File: src/rtl/stream_demux1x2.sv
// -----------------------------------------------------------------------------
// stream_demux1x2
//
// Routes one valid/ready packet stream to one of two outputs. The channel is
// taken from `sel` on the first beat of a packet and held until the packet's
// last beat. Each output has its own FIFO, so a stalled consumer on one
// channel does not block traffic to the other.
//
// Parameters:
//   WIDTH  payload width of each beat
//   DEPTH  entries per output FIFO (power of 2, >= 2)
//
// Ports:
//   clk, rst_n                       clock, asynchronous active-low reset
//   in_valid/in_ready/in_data/in_last input stream
//   sel                              destination channel (first beat only)
//   outN_valid/outN_ready/outN_data/outN_last  output streams, N = 0, 1
//   busy                             a packet is open
//   locked_sel                       channel latched for the open packet
// -----------------------------------------------------------------------------
module stream_demux1x2 #(
   parameter int WIDTH = 8,
   parameter int DEPTH = 2
) (
   input  logic             clk,
   input  logic             rst_n,
   input  logic             in_valid,
   output logic             in_ready,
   input  logic [WIDTH-1:0] in_data,
   input  logic             in_last,
   input  logic             sel,
   output logic             out0_valid,
   input  logic             out0_ready,
   output logic [WIDTH-1:0] out0_data,
   output logic             out0_last,
   output logic             out1_valid,
   input  logic             out1_ready,
   output logic [WIDTH-1:0] out1_data,
   output logic             out1_last,
   output logic             busy,
   output logic             locked_sel
);

   localparam int PTR_W = (DEPTH > 1) ? $clog2(DEPTH) : 1;
   localparam int CNT_W = $clog2(DEPTH + 1);

   typedef enum logic {
      IDLE = 1'b0,
      PKT  = 1'b1
   } state_e;

   state_e         state_q, state_d;
   logic           locked_q, locked_d;
   logic           route;
   logic           accept;
   logic [1:0]     full;
   logic [1:0]     empty;
   logic [1:0]     push;
   logic [1:0]     pop;
   logic [1:0]     out_ready;
   logic [WIDTH:0] head [2];

   // Inside a packet the latched channel wins; between packets `sel` steers
   // directly so the first beat needs no extra cycle.
   assign route     = (state_q == PKT) ? locked_q : sel;
   // Readiness comes only from registered counts, so a full FIFO cannot take
   // a push in the same cycle it pops.
   assign in_ready  = rst_n & ~full[route];
   assign accept    = in_valid & in_ready;
   assign push[0]   = accept & ~route;
   assign push[1]   = accept &  route;
   assign out_ready = {out1_ready, out0_ready};

   always_comb begin
      state_d  = state_q;
      locked_d = locked_q;
      case (state_q)
         IDLE: begin
            // Single-beat packets leave the FSM and the latched channel alone.
            if (accept && !in_last) begin
               state_d  = PKT;
               locked_d = sel;
            end
         end
         PKT: begin
            if (accept && in_last) begin
               state_d = IDLE;
            end
         end
         default: state_d = IDLE;
      endcase
   end

   always_ff @(posedge clk or negedge rst_n) begin
      if (!rst_n) begin
         state_q  <= IDLE;
         locked_q <= 1'b0;
      end else begin
         state_q  <= state_d;
         locked_q <= locked_d;
      end
   end

   for (genvar ch = 0; ch < 2; ch++) begin : g_fifo
      logic [WIDTH:0]   mem_q [DEPTH];
      logic [PTR_W-1:0] wr_q, wr_d;
      logic [PTR_W-1:0] rd_q, rd_d;
      logic [CNT_W-1:0] cnt_q, cnt_d;

      assign full[ch]  = (cnt_q == CNT_W'(DEPTH));
      assign empty[ch] = (cnt_q == '0);
      assign pop[ch]   = ~empty[ch] & out_ready[ch];
      // Outputs read zero while empty; no bypass of the incoming beat.
      assign head[ch]  = empty[ch] ? '0 : mem_q[rd_q];

      always_comb begin
         wr_d  = wr_q;
         rd_d  = rd_q;
         cnt_d = cnt_q;
         // DEPTH is a power of 2, so pointers wrap by natural overflow.
         if (push[ch]) wr_d = wr_q + PTR_W'(1);
         if (pop[ch])  rd_d = rd_q + PTR_W'(1);
         case ({push[ch], pop[ch]})
            2'b10:   cnt_d = cnt_q + CNT_W'(1);
            2'b01:   cnt_d = cnt_q - CNT_W'(1);
            default: cnt_d = cnt_q;
         endcase
      end

      always_ff @(posedge clk or negedge rst_n) begin
         if (!rst_n) begin
            wr_q  <= '0;
            rd_q  <= '0;
            cnt_q <= '0;
         end else begin
            wr_q  <= wr_d;
            rd_q  <= rd_d;
            cnt_q <= cnt_d;
         end
      end

      // Storage needs no reset: entries are only visible through cnt_q.
      always_ff @(posedge clk) begin
         if (push[ch]) begin
            mem_q[wr_q] <= {in_last, in_data};
         end
      end
   end

   assign out0_valid = ~empty[0];
   assign out0_data  = head[0][WIDTH-1:0];
   assign out0_last  = head[0][WIDTH];
   assign out1_valid = ~empty[1];
   assign out1_data  = head[1][WIDTH-1:0];
   assign out1_last  = head[1][WIDTH];

   assign busy       = (state_q == PKT);
   assign locked_sel = locked_q;

endmodule

File: config.mk
export PLATFORM = ihp-sg13g2
export DESIGN_NAME = stream_demux1x2
export DESIGN_NICKNAME = d
export VERILOG_FILES = /design/src/rtl/stream_demux1x2.sv
export SDC_FILE = /design/constraint.sdc
export NUM_CORES = 1
export LEC_CHECK = 0
export BUFFER_PORTS_ARGS = -buffer_cell sg13g2_buf_2
export CAP_MARGIN = 20
export CORE_MARGIN = 25
export CORE_UTILIZATION = 51
export CTS_CLUSTER_SIZE = 5
export DETAILED_ROUTE_END_ITERATION = 10
export MAX_ROUTING_LAYER = Metal4
export PLACE_DENSITY_LB_ADDON = 0.12
export SLEW_MARGIN = 40
export SYNTH_ARGS = -nofsm -noshare
export SYNTH_HDL_FRONTEND = slang
export SYNTH_SLANG_ARGS = --single-unit
File: constraint.sdc
create_clock -name clk -period 1.3 [get_ports clk]
set_clock_uncertainty 0.2 [all_clocks]
set_input_delay 0 -clock clk [delete_from_list [all_inputs] [get_ports clk]]
set_output_delay 0 -clock clk [all_outputs]
set_load 0.05 [all_outputs]
File: ihp-sg13g2_excerpts/config.mk
# From ihp-sg13g2/config.mk (excerpt)
# The design's config.mk overrides what is set with ?=.
export DONT_USE_CELLS += \
sg13g2_lgcp_1 \
sg13g2_sighold \
sg13g2_slgcp_1 \
sg13g2_dfrbp_2
export MIN_ROUTING_LAYER    ?= Metal2
export MAX_ROUTING_LAYER    ?= Metal5
File: ihp-sg13g2_excerpts/tech.lef
# From ihp-sg13g2/lef/sg13g2_tech.lef (excerpt)
LAYER Metal1
  TYPE ROUTING ;
  DIRECTION HORIZONTAL ;
  PITCH 0.42 ;
  WIDTH 0.16 ;
END Metal1
LAYER Metal2
  TYPE ROUTING ;
  DIRECTION VERTICAL ;
  PITCH 0.48 ;
  WIDTH 0.20 ;
END Metal2
LAYER Metal3
  TYPE ROUTING ;
  DIRECTION HORIZONTAL ;
  PITCH 0.42 ;
  WIDTH 0.20 ;
END Metal3
LAYER Metal4
  TYPE ROUTING ;
  DIRECTION VERTICAL ;
  PITCH 0.48 ;
  WIDTH 0.20 ;
END Metal4
LAYER Metal5
  TYPE ROUTING ;
  DIRECTION HORIZONTAL ;
  PITCH 0.42 ;
  WIDTH 0.20 ;
END Metal5
# From ihp-sg13g2/lef/sg13g2_stdcell.lef (excerpt)
SITE CoreSite
  CLASS CORE ;
  SIZE 0.48 BY 3.78 ;
END CoreSite
File: ihp-sg13g2_excerpts/setRC.tcl
# From ihp-sg13g2/setRC.tcl (excerpt)
# Resistance in kohm and capacitance in pF, per um of wire. Final timing uses extracted values instead.
set_layer_rc -layer Metal2 -resistance 2.53519E-03 -capacitance 1.69121E-04
set_layer_rc -layer Metal3 -resistance 1.54329E-03 -capacitance 1.82832E-04
set_layer_rc -layer Metal4 -resistance 6.31424E-04 -capacitance 1.66454E-04
set_layer_rc -layer Metal5 -resistance 6.84051E-04 -capacitance 8.57431E-05
set_wire_rc -signal -resistance 2.07259E-03 -capacitance 1.73072E-04
set_wire_rc -clock -resistance 2.48603E-03 -capacitance 1.44812E-04
File: ihp-sg13g2_excerpts/cells.lib
/* Excerpt of the cell library that the flow read, with its values unchanged. It holds, for a
   selection of cell families, the type with the most instances after synthesis (run 1). It also
   covers part of the worst setup path after layout (run 1). Delay tables are given for some arcs of
   that path, cut to the rows and columns near its slews and loads. Of an arc's conditions, only
   those that set its delay on the path are kept. Everything else is left out. */
/* ihp-sg13g2/lib/sg13g2_stdcell_typ_1p20V_25C.lib */
library (sg13g2_stdcell_typ_1p20V_25C) {
  delay_model : table_lookup;
  capacitive_load_unit (1,pf);
  leakage_power_unit : "1pW";
  time_unit : "1ns";
  voltage_unit : "1V";
  nom_temperature : 25;
  nom_voltage : 1.2;
  operating_conditions (sg13g2_stdcell_typ_1p20V_25C) {
    process : 1;
    temperature : 25;
    voltage : 1.2;
  }
  lu_table_template (TIMING_DELAY_7x7ds1) {
    variable_1 : input_net_transition;
    variable_2 : total_output_net_capacitance;
  }
  cell (sg13g2_a21oi_1) {
    area : 9.072;
    cell_leakage_power : 114.477;
    pin (Y) {
      direction : "output";
      function : "!((A1*A2)+B1)";
    }
    pin (A1) {
      direction : "input";
      capacitance : 0.00301392;
    }
    pin (A2) {
      direction : "input";
      capacitance : 0.00304949;
    }
    pin (B1) {
      direction : "input";
      capacitance : 0.00287829;
    }
  }
  cell (sg13g2_buf_8) {
    area : 23.5872;
    pin (X) {
      direction : "output";
      function : "A";
      timing () {
        related_pin : "A";
        timing_sense : positive_unate;
        timing_type : combinational;
        cell_rise (TIMING_DELAY_7x7ds1) {
          index_1 ("0.0966, 0.174");
          index_2 ("0.001, 0.1872");
          values ( \
            "0.0936785, 0.167695", \
            "0.118276, 0.194256" \
          );
        }
      }
    }
    pin (A) {
      direction : "input";
      capacitance : 0.00856578;
    }
  }
  cell (sg13g2_dfrbpq_1) {
    area : 48.9888;
    cell_leakage_power : 510.516;
    pin (Q) {
      direction : "output";
      function : "IQ";
    }
    pin (CLK) {
      direction : "input";
      capacitance : 0.00276968;
    }
    pin (D) {
      direction : "input";
      capacitance : 0.00141962;
    }
    pin (RESET_B) {
      direction : "input";
      capacitance : 0.00508666;
    }
    ff (IQ,IQN) {
      clear : "RESET_B'";
      clocked_on : "CLK";
      next_state : "D";
    }
  }
  cell (sg13g2_dfrbpq_2) {
    area : 50.8032;
    pin (Q) {
      direction : "output";
      function : "IQ";
      timing () {
        related_pin : "CLK";
        timing_sense : non_unate;
        timing_type : rising_edge;
        cell_rise (TIMING_DELAY_7x7ds1) {
          index_1 ("0.0186, 0.0966");
          index_2 ("0.001, 0.0468");
          values ( \
            "0.167479, 0.239245", \
            "0.205028, 0.276785" \
          );
        }
      }
    }
    pin (CLK) {
      direction : "input";
      capacitance : 0.00277906;
    }
    pin (D) {
      direction : "input";
      capacitance : 0.00142328;
    }
    pin (RESET_B) {
      direction : "input";
      capacitance : 0.00513072;
    }
    ff (IQ,IQN) {
      clear : "RESET_B'";
      clocked_on : "CLK";
      next_state : "D";
    }
  }
  cell (sg13g2_mux2_1) {
    area : 18.144;
    cell_leakage_power : 246.339;
    pin (X) {
      direction : "output";
      function : "(!S*A0)+(S*A1)";
      timing () {
        related_pin : "S";
        timing_sense : negative_unate;
        timing_type : combinational;
        when : "(A0 * !A1)";
        cell_fall (TIMING_DELAY_7x7ds1) {
          index_1 ("0.0186, 0.0966, 0.174");
          index_2 ("0.001, 0.0234, 0.039");
          values ( \
            "0.138607, 0.204684, 0.240811", \
            "0.171992, 0.237997, 0.274246", \
            "0.193266, 0.259153, 0.295551" \
          );
        }
      }
    }
    pin (A0) {
      direction : "input";
      capacitance : 0.00278055;
    }
    pin (A1) {
      direction : "input";
      capacitance : 0.00288461;
    }
    pin (S) {
      direction : "input";
      capacitance : 0.00505031;
    }
  }
  cell (sg13g2_mux2_2) {
    area : 19.9584;
    pin (X) {
      direction : "output";
      function : "(!S*A0)+(S*A1)";
      timing () {
        related_pin : "S";
        timing_sense : negative_unate;
        timing_type : combinational;
        when : "(A0 * !A1)";
        cell_fall (TIMING_DELAY_7x7ds1) {
          index_1 ("0.0186, 0.0966");
          index_2 ("0.001, 0.0468");
          values ( \
            "0.15996, 0.238554", \
            "0.193317, 0.272163" \
          );
        }
      }
    }
    pin (A0) {
      direction : "input";
      capacitance : 0.00277208;
    }
    pin (A1) {
      direction : "input";
      capacitance : 0.00287527;
    }
    pin (S) {
      direction : "input";
      capacitance : 0.00504218;
    }
  }
  cell (sg13g2_nand2_1) {
    area : 7.2576;
    cell_leakage_power : 81.2456;
    pin (Y) {
      direction : "output";
      function : "!(A*B)";
    }
    pin (A) {
      direction : "input";
      capacitance : 0.00288593;
    }
    pin (B) {
      direction : "input";
      capacitance : 0.00297812;
    }
  }
  cell (sg13g2_nor2b_2) {
    area : 12.7008;
    pin (Y) {
      direction : "output";
      function : "!(A+!B_N)";
      timing () {
        related_pin : "B_N";
        timing_sense : positive_unate;
        timing_type : combinational;
        cell_rise (TIMING_DELAY_7x7ds1) {
          index_1 ("0.0966, 0.174, 0.3294");
          index_2 ("0.001, 0.0468");
          values ( \
            "0.116584, 0.252127", \
            "0.14183, 0.278166", \
            "0.178896, 0.316831" \
          );
        }
      }
    }
    pin (A) {
      direction : "input";
      capacitance : 0.00567165;
    }
    pin (B_N) {
      direction : "input";
      capacitance : 0.00268047;
    }
  }
  cell (sg13g2_nor3_2) {
    area : 16.3296;
    pin (Y) {
      direction : "output";
      function : "!(A+B+C)";
      timing () {
        related_pin : "B";
        timing_sense : negative_unate;
        timing_type : combinational;
        cell_rise (TIMING_DELAY_7x7ds1) {
          index_1 ("0.0186, 0.0966");
          index_2 ("0.001, 0.0468");
          values ( \
            "0.0646975, 0.269395", \
            "0.0892436, 0.298488" \
          );
        }
      }
    }
    pin (A) {
      direction : "input";
      capacitance : 0.00575969;
    }
    pin (B) {
      direction : "input";
      capacitance : 0.0057518;
    }
    pin (C) {
      direction : "input";
      capacitance : 0.00557185;
    }
  }
  cell (sg13g2_o21ai_1) {
    area : 9.072;
    cell_leakage_power : 126.64;
    pin (Y) {
      direction : "output";
      function : "!((A1+A2)*B1)";
    }
    pin (A1) {
      direction : "input";
      capacitance : 0.00337155;
    }
    pin (A2) {
      direction : "input";
      capacitance : 0.0033406;
    }
    pin (B1) {
      direction : "input";
      capacitance : 0.00320963;
    }
  }
}
* Cells and area after synthesis (run 1), for the excerpt's cell types
** Instances and area
- dfrbpq_1 :: count 46, area 2253.5 um^2
- mux2_1 :: count 38, area 689.5 um^2
- nand2_1 :: count 25, area 181.4 um^2
- a21oi_1 :: count 21, area 190.5 um^2
- o21ai_1 :: count 7, area 63.5 um^2
- buf_8 :: count 3, area 70.8 um^2
- nor2b_2 :: count 2, area 25.4 um^2
- nor3_2 :: count 1, area 16.3 um^2
- types not in the excerpt (16) :: count 60, area 558.8 um^2
- all cells :: count 203, area 4049.7 um^2

* Slew, load and delay along the final worst setup path (run 1)
With extracted wires. A load is pins plus wire; the timer also models wire resistance, so a delay can differ from the table's value at that load.
** Launch
- Path type :: register -> register
- Launch clock arrival :: 0.2268 ns
** Arcs
- dfrbpq_2 :: timing arc CLK -> Q, edge in and out rise -> rise, wire delay to the input 0.0000 ns, slew at the input 0.0491 ns, fanout 3, output load 0.0127 pF, cell delay 0.2006 ns, output arrival 0.4274 ns
- mux2_2 :: timing arc S -> X, edge in and out rise -> fall, wire delay to the input 0.0001 ns, slew at the input 0.0395 ns, fanout 3, output load 0.0190 pF, cell delay 0.1998 ns, output arrival 0.6273 ns
- nor3_2 :: timing arc B -> Y, edge in and out fall -> rise, wire delay to the input 0.0001 ns, slew at the input 0.0592 ns, fanout 3, output load 0.0102 pF, cell delay 0.1191 ns, output arrival 0.7465 ns
- nor2b_2 :: timing arc B_N -> Y, edge in and out rise -> rise, wire delay to the input 0.0001 ns, slew at the input 0.1090 ns, fanout 2, output load 0.0199 pF, cell delay 0.1765 ns, output arrival 0.9231 ns
- buf_8 :: timing arc A -> X, edge in and out rise -> rise, wire delay to the input 0.0002 ns, slew at the input 0.1010 ns, fanout 5, output load 0.0314 pF, cell delay 0.1071 ns, output arrival 1.0304 ns
- mux2_1 :: timing arc S -> X, edge in and out rise -> fall, wire delay to the input 0.0003 ns, slew at the input 0.0318 ns, fanout 1, output load 0.0038 pF, cell delay 0.1525 ns, output arrival 1.1832 ns
** End of the path
- Arrival :: 1.1832 ns
- Data required time :: 1.2107 ns
- Slack :: 0.0275 ns

==> results of run 1 <==
state kept, by name, indices dropped and copies added, names as in the netlist:
name and flops:
g_fifo.cnt_q 4, g_fifo.rd_q 2, g_fifo.wr_q 2, g_fifo.mem_q 36, locked_sel 1, busy 1
Yosys cell counts (all sizes together), types with 2 or more instances:
| library cell | count |
|---|---|
| dfrbpq | 46 |
| mux2 | 38 |
| nand2 | 25 |
| a21oi | 21 |
| nand2b | 20 |
| buf | 11 |
| o21ai | 7 |
| inv | 5 |
| and2 | 4 |
| nor2b | 4 |
| nand3 | 3 |
| nand3b | 3 |
| nor2 | 3 |
| nor3 | 3 |
| xnor2 | 3 |
| a22oi | 2 |
| nor4 | 2 |
critical path, stage by stage, from the launching register on:
cell and delay, ps:
dfrbpq_2 200, mux2_2 200, nor3_2 120, nor2b_2 180, buf_8 110, mux2_1 150
layout make-up:
cell class	instances	area (um^2)
inverter	5	27.2
clock inverter	2	10.9
tie	36	261
multi-input combinational	140	1630
fill	381	2530
clock buffer	13	160
timing repair buffer	72	807
sequential	46	2260
per-layer routing:
| metal | part of all wire | global-route usage | vias up |
|---|---|---|---|
| Metal1 | - | - | 909 |
| Metal5 | 0 | - | - |
| Metal2 | 0.57 | 0.128 | 708 |
| Metal4 | 0.0076 | 0 | 0 |
| Metal3 | 0.42 | 0.0768 | 14 |
stage by stage:
stage	TNS [ps]	worst slack (ps)	std cells	cell area, um^2	util
global placement	0	63.3	284	4660	0.607
finish	0	27.5	314	5150	0.671
floorplan	-1040	-68.2	238	4310	-
detailed placement	0	46.2	284	4660	0.607
global route	-181	-26.7	314	5150	0.671
CTS	0	13.8	313	5070	0.660
logic make-up after synthesis:
logic type / share of synthesized area
simple gates: 0.147
flops: 0.556
mux: 0.170
compound gates: 0.0681
buf+inv: 0.0421
xor+xnor: 0.0143
other cells: 0.00179
power by group through the flow:
| stage | combinational [uW] | clock [uW] | sequential (uW) |
|---|---|---|---|
| 2_1_floorplan | 1280 | 0 | 3020 |
| 3_3_place_gp | 1580 | 0 | 3100 |
| 3_5_place_dp | 1610 | 0 | 3110 |
| 4_1_cts | 1650 | 625 | 3080 |
| 5_1_grt | 1840 | 678 | 3140 |
| 6_report | 1680 | 615 | 3070 |
worst max path at each step:
| stage | start | to | slack (ps) | cells past startpoint |
|---|---|---|---|---|
| final | busy | g_fifo[0].mem_q[0][4] | 30 | 5 |
| after CTS | busy | in_ready | 10 | 5 |
| after global placement | busy | g_fifo[0].mem_q[0][0] | 60 | 5 |
| after detailed placement | busy | g_fifo[0].mem_q[0][3] | 50 | 5 |
| after global routing | busy | g_fifo[0].mem_q[0][5] | -30 | 5 |
| after floorplan | busy | g_fifo[0].mem_q[0][0] | -70 | 6 |
what timing repair did:
action	4_1_cts	5_1_grt
setup buffers	0	1
endpoints found under the setup margin	7	35
pin swaps	0	2
hold endpoints to repair	50	0
gates resized for setup	3	15
hold buffers	14	0
==> flow_summary.ini, run 1 <==
[power]
power_density_nw_per_um2 = 1040
irDropWorstVdd_v = 0.0131
p_int_uw = 3900
finalPower_uw = 5370
p_sw_uw = 1470
clkPwrFrac = 0.114
p_leak_uw = 0.191
switching_share = 0.274
power_frac_comb = 0.314
p_seq_frac = 0.572

[hold_path]
holdPathStages = 1
min_path_type = reg2reg
hold_path_end = g_fifo[1].wr_q
hp-start = g_fifo[1].wr_q

[worst_setup_path]
endpoint_kind = flop
crit_required_ps = 1210
cp_max_fo = 5
r2r-end = g_fifo[0].mem_q[0][4]
r2r_cells = 5
arrival_ps = 1180
reg2reg_from = busy
reg2reg_slack_ps = 30
start_kind = flop
crit_type = reg2reg

[finish]
antenna_cells = 0
drive_above_1_share = 0.210
num-nets-final = 325
area_delta_synth_final_pct = 27.2
final_cell_mix = dfrbpq_1, buf_2, mux2_1
final_common_cell = dfrbpq_1

[global_routing]
grtUsageTotal = 0.0691
gr-total-overflow = 0
antenna_found_initial = 0
grt_max_degree = 9
first_global_vias = 1723
grt_pass1_wl_um = 10800

[clock_network]
worstSkewPairLatency_ps = 230
tritoncts = built
h-tree-depth = 3
clk_path_buf_depth = 2
numCtsBuffers = 9
cts_sinks = 46
cts_root_buffer = buf_4
cts.clk_slew.worst_paths_ps = 50

[synth]
synth_area_um2 = 4050
yosys-top-cells-area = dfrbpq_1, mux2_1, a21oi_1
synthDistinctLibCells = 24
seq_area_frac_synth = 0.556
syn_area_per_cell_um2 = 19.9
synth.yosys.warnings = 1
ys_ff_latch = 46
synth_top_area_cell = dfrbpq_1
synth_flop_cell = dfrbpq_1
synth_cells = 203
synth_top_area_frac = 0.556

[floorplanning]
die_area_um2 = 19400
initial_core_util = 0.527
boundaryPins = 38
die_y_um = 139
rows = 23
die_w_um = 139
core-area_um2 = 7680
num_tap_cells = 0

[placement]
dpl.hpwl_um = 5290
port_buffers = 37
gp_congestion = 0.600

[timing]
maxSlewHeadroom = 0.921
fin_crit_ps = 1270
setup_viol = 0
whs_ps = 103
timing.final.crit_share = 0.979
rsz0062_at_grt = yes
worst_pin_slew_ps = 199
hold_viol = 0
fmax_mhz = 786
drv_slew = 0
fanout_violations = 0

[flow_run]
drv_cap = 0

[routing]
initialDrtViolationCount = 65
drt-wirelength-per-cell_um = 22.1
wl_metal2_um = 3940
num_vias = 1631
vias_per_cell = 5.19
wirelength_um = 6940
ant_nets = 0
wl_metal3_um = 2940
drc = 0
wl_metal4_um = 53
first_pass_iters = 4

[run_status]
outcome = finished, final reports clean
Power figures use the tool's default switching activity.
==> inputs of run 2 (changes only) <==
ABC_AREA = 1   (was unset)
CORE_UTILIZATION = 52   (was 51)
CTS_BUF_LIST = sg13g2_buf_8   (was unset)
==> run 2 against run 1 <==
Compared with the run above:
- the run now ends with negative setup slack unresolved
- utilization rose by 12 points
- setup slack got worse by 130 ps
- cell area rose by 11%
- synthesized cell count rose by 22%
- final cell count rose by 23%
- register-to-register slack got worse by 130 ps
- fmax fell by 9.5%
- sequential power barely moved
- critical path depth rose by 6
- synthesized area fell by 1.4%
- critical endpoint is now g_fifo[0].mem_q[0][1]
- largest power group unchanged
==> flow_summary.ini, run 2 <==
[clock_network]
worstSkewPairLatency_ps = 180
cts_root_buffer = buf_8
tritoncts = built
clk_path_buf_depth = 2
cts_sinks = 46
cts.clk_slew.worst_paths_ps = 30
numCtsBuffers = 9
h-tree-depth = 3

[timing]
setup_ws_ps = -107
fin_crit_ps = 1410
fmax_mhz = 711
maxSlewHeadroom = 0.903
rsz0062_at_grt = yes
timing.final.crit_share = 1.08
hold_viol = 0
setup_tns_ps = -2230
setup_viol = 37
worst_pin_slew_ps = 243
drv_slew = 0
fanout_violations = 0

[flow_run]
drv_cap = 0

[global_routing]
gr-total-overflow = 0
first_global_vias = 2067
grt_pass1_wl_um = 13300
grt_max_degree = 9
antenna_found_initial = 0
grtUsageTotal = 0.0849

[placement]
dp_slack_ps = -91.3
gp_congestion = 0.607
port_buffers = 37
dpl.hpwl_um = 6140

[floorplanning]
boundaryPins = 38
num_tap_cells = 0
die_w_um = 138
initial_core_util = 0.553
rows = 22
die_y_um = 138
core-area_um2 = 7220
die_area_um2 = 18900

[worst_setup_path]
start_kind = flop
endpoint_kind = flop
crit_path_top_delay_cell = dfrbpq_2
reg2reg_slack_ps = -110
crit_top_cell = nand2_2
reg2reg_from = busy
cp_max_fo = 6
crit_chain = inv_4 > nand2_2 > nand2_2 > nand2_2 > nand2_2 > nor3_2 > nand2_2 > nor2_2 > buf_8 > nor2_2 > a21oi_2
crit_required_ps = 1150
cp.depth = 11
startpoint = busy
arrival_ps = 1260
r2r-end = g_fifo[0].mem_q[0][1]
path_delay_family = simple AND/OR/NAND/NOR gates
crit_type = reg2reg
r2r_cells = 11
endpoint = g_fifo[0].mem_q[0][1]
path_buf_inv = 2
slowest_delay_ps = 210

[finish]
top_register = g_fifo.mem_q
largestRegisters = g_fifo.mem_q x36, g_fifo.cnt_q x4
final_common_cell = dfrbpq_1
fill_cells = 322
antenna_cells = 0
multi_input_area_um2 = 1580
drive_above_1_share = 0.333
largest_reg_flops = 36
area_delta_synth_final_pct = 43.1
seq_area_um2 = 2260
num-nets-final = 398
final_cell_mix = dfrbpq_1, buf_2, inv_1

[routing]
vias_per_cell = 5.12
wirelength_um = 8400
first_pass_iters = 4
ant_nets = 0
drt-wirelength-per-cell_um = 21.7
initialDrtViolationCount = 133
drc = 0
num_vias = 1983

[run_status]
failed_checks = negative setup slack
outcome = finished with violations

[synth]
netlist_top_cells_count = dfrbpq_1, nor2_1, inv_1
synth_top_area_frac = 0.564
synth_flop_cell = dfrbpq_1
synthDistinctLibCells = 22
synth_top_area_cell = dfrbpq_1
syn_area_per_cell_um2 = 16.2
yosysMostFrequentCell = dfrbpq_1
synth_area_um2 = 3990
yosys-top-cells-area = dfrbpq_1, a21oi_1, o21ai_1
synth_cells = 247
synth.yosys.warnings = 1
ys_ff_latch = 46
seq_area_frac_synth = 0.564

[power]
irDropWorstVdd_v = 0.00965
power_density_nw_per_um2 = 1190
p_leak_uw = 0.137

[hold_path]
min_path_type = in2reg
## run 2: cell count changes in the layout (fill, tap and decap cells not counted), sizes merged, moves of 20 or more
cell,change
nor2,+35
mux2,-38
inv,+34
buf,+26
o21ai,+22
nand2b,-20
## run 2: what timing repair did
| item | 4_1_cts | 5_1_grt |
|---|---|---|
| gates cloned | 0 | 0 |
| endpoints found under the setup margin | 38 | 57 |
| hold buffers | 13 | 1 |
| pin swaps | 2 | 8 |
| gates resized for setup | 33 | 31 |
| setup buffers | 7 | 1 |
| endpoints found under the hold margin | 46 | 2 |
## run 2: metrics by stage
step,utilization,total power (uW),instances,cell area (um^2),hold slack (ps)
floorplan,-,4830,282,4320,-103
global placement,0.681,5590,352,4920,-11.9
detailed placement,0.681,5650,352,4920,-3.73
CTS,0.769,6680,387,5560,-175
global route,0.791,7170,387,5720,70.5
finish,0.791,6780,387,5720,49.0
## run 2: logic make-up (layout without fill, tap and decap cells)
logic type      count (synthesis)  after routing  share of synthesized area
compound gates                 69             69                      0.170
xor+xnor                        6              6                     0.0218
buf+inv                        47            152                     0.0872
flops                          46             46                      0.564
other cells                     1             36                    0.00182
simple gates                   78             78                      0.154
## run 2: routing by layer
layer	vias to the layer above	wire, um	part of all wire	GRT usage
Metal2	853	4930	0.59	0.167
Metal3	46	3320	0.39	0.0869
Metal1	1084	-	-	-
Metal5	-	0	0	-
Metal4	0	153	0.018	0
## run 2: worst min-delay path by stage
| stage | from | end | slack, ps | depth (start not counted) |
|---|---|---|---|---|
| 2_1_floorplan | rst_n | g_fifo[0].cnt_q[0] | -100 | 0 |
| 3_3_place_gp | in_data[7] | g_fifo[0].mem_q[1][7] | -10 | 3 |
| 3_5_place_dp | rst_n | g_fifo[1].cnt_q[1] | -4 | 1 |
| 4_1_cts | in_data[3] | g_fifo[0].mem_q[1][3] | -170 | 3 |
| 5_1_grt | rst_n | g_fifo[0].cnt_q[0] | 70 | 6 |
| 6_report | rst_n | g_fifo[0].wr_q | 50 | 6 |
## run 2: cell type report
class,count,share of cell area
inverters,35,0.0346
multi-input cells,153,0.277
tie cells,36,0.0457
flip-flops and latches,46,0.395
clock buffers,9,0.0371
clock inverters,6,0.00571
repair buffers,102,0.205
## run 2: worst register-to-register path, stage by stage, from the launching register on
cell,delay [ps]
dfrbpq_2,210
inv_4,40
nand2_2,40
nand2_2,60
nand2_2,40
nand2_2,60
nor3_2,130
nand2_2,110
nor2_2,170
buf_8,130
nor2_2,40
a21oi_2,60
## run 2: power breakdown
part | switching (uW) | internal, uW
combinational | 1780 | 1030
sequential | 236 | 2850
clock | 367 | 523
total | 2380 | 4400
==> inputs of run 3 (changes only) <==
SKIP_CTS_REPAIR_TIMING = 1   (was unset)
==> run 3 against run 2 <==
Compared with the run above:
- the run ends with negative hold slack, negative setup slack unresolved
- register-to-register slack got worse by 30 ps
- largest cell class unchanged
- global-route usage decreased by 0.52 points
- count of clock-buffer cells in the layout unchanged
- hold slack got worse by 220 ps
- critical endpoint is now g_fifo[0].mem_q[0][2]
- combinational power decreased by 2%
- die area unchanged
- flip-flop and latch count unchanged
- critical path type unchanged
- clock power about the same
- sequential share of layout area increased by 0.66 points
- non-clock buffer count decreased by 3
==> flow_summary.ini, run 3 (same netlist as run 2, synthesis figures left out) <==
[run_status]
outcome = finished with violations
failed_checks = negative hold slack, negative setup slack

[timing]
rsz0062_at_grt = yes
whs_ps = -171
fanout_violations = 0
fmax_mhz = 697
setup_viol = 38
maxSlewHeadroom = 0.902
drv_slew = 0
hold_viol = 4
setup_ws_ps = -134
fin_crit_ps = 1430
worst_pin_slew_ps = 246
timing.final.crit_share = 1.10
setup_tns_ps = -3420

[worst_setup_path]
path_delay_family = simple AND/OR/NAND/NOR gates
crit_top_cell = nand2_2
cp_max_fo = 4
reg2reg_from = busy
crit_path_top_delay_cell = dfrbpq_2
endpoint_kind = flop
start_kind = flop
cp.depth = 11
arrival_ps = 1290
crit_chain = inv_4 > nand2_2 > nand2_2 > nand2_2 > nand2_2 > nor3_2 > nand2_2 > nor2_2 > buf_2 > nor2_1 > a21oi_2
startpoint = busy
path_buf_inv = 2
slowest_delay_ps = 210
r2r_cells = 11
crit_required_ps = 1160
crit_type = reg2reg

[floorplanning]
boundaryPins = 38
num_tap_cells = 0
die_y_um = 138
die_w_um = 138
die_area_um2 = 18900
initial_core_util = 0.553
core-area_um2 = 7220
rows = 22

[clock_network]
cts.clk_slew.worst_paths_ps = 30
clk_path_buf_depth = 2
h-tree-depth = 3
cts_root_buffer = buf_8
worstSkewPairLatency_ps = 170
cts_sinks = 46
tritoncts = built
numCtsBuffers = 9

[routing]
wl_metal4_um = 199
wl_metal2_um = 4660
drt-wirelength-per-cell_um = 21.2
vias_per_cell = 5.04
first_pass_iters = 4
drc = 0
ant_nets = 0
initialDrtViolationCount = 120
wl_metal3_um = 3260
wirelength_um = 8120
num_vias = 1934

[placement]
gp_congestion = 0.607
placed_area_um2 = 4920
port_buffers = 37
dpl.hpwl_um = 6140

[global_routing]
grt_pass1_wl_um = 12300
grt_max_degree = 9
antenna_found_initial = 0
grtUsageTotal = 0.0797
first_global_vias = 1965
gr-total-overflow = 0

[finish]
design_area_um2 = 5620
largest_reg_flops = 36
final_cell_mix = dfrbpq_1, buf_2, inv_1
largestRegisters = g_fifo.mem_q x36, g_fifo.cnt_q x4
final_util = 0.778
fill_cells = 337
num-nets-final = 395
drive_above_1_share = 0.313
top_register = g_fifo.mem_q
final_common_cell = dfrbpq_1
area_delta_synth_final_pct = 40.8
antenna_cells = 0

[power]
finalPower_uw = 6720
p_leak_uw = 0.139
power_density_nw_per_um2 = 1200
irDropWorstVdd_v = 0.00999

[hold_path]
holdPathStages = 3
min_path_type = in2reg
hp-start = in_data[3]

[flow_run]
drv_cap = 0
## run 3: through the flow
| stage | std cells | worst slack, ps |
|---|---|---|
| after floorplan | 282 | -198 |
| after global placement | 352 | -22.6 |
| after detailed placement | 352 | -91.3 |
| after CTS | 367 | -151 |
| after global routing | 384 | -227 |
| final | 384 | -134 |
## run 3: cell type report
class	count	area (um^2)	share of cell area
clock inverters	6	32.7	0.00581
tie cells	36	261	0.0465
repair buffers	99	1110	0.197
clock buffers	9	212	0.0378
flip-flops and latches	46	2260	0.402
inverters	35	196	0.0349
multi-input cells	153	1550	0.277
## run 3: worst paths after layout
kind,endpoint,slack (ps)
worst max-delay path,g_fifo[0].mem_q[0][2],-130
worst min-delay path,g_fifo[0].mem_q[1][3],-170
worst max register to register,g_fifo[0].mem_q[0][2],-130
worst min register to register,g_fifo[1].mem_q[1][0],100
max in group asynchronous,g_fifo[1].cnt_q[0],670
min in group asynchronous,g_fifo[1].rd_q,90
## run 3: routing by layer
layer / vias up / global-route usage / share of wire
Metal1: 1075 / - / -
Metal2: 829 / 0.151 / 0.57
Metal3: 30 / 0.0860 / 0.40
Metal4: 0 / 0 / 0.025
Metal5: - / - / 0
## run 3: worst register-to-register path, delay by kind of cell, from the launching register on
family | cells | stage delay [ps]
compound gates | 1 | 50
simple gates | 8 | 690
buf+inv | 2 | 160
flops | 1 | 210
## run 3: where the power goes
part           internal (uW)  switching [uW]
Sequential              2850             231
Combinational           1000            1750
Clock                    523             366
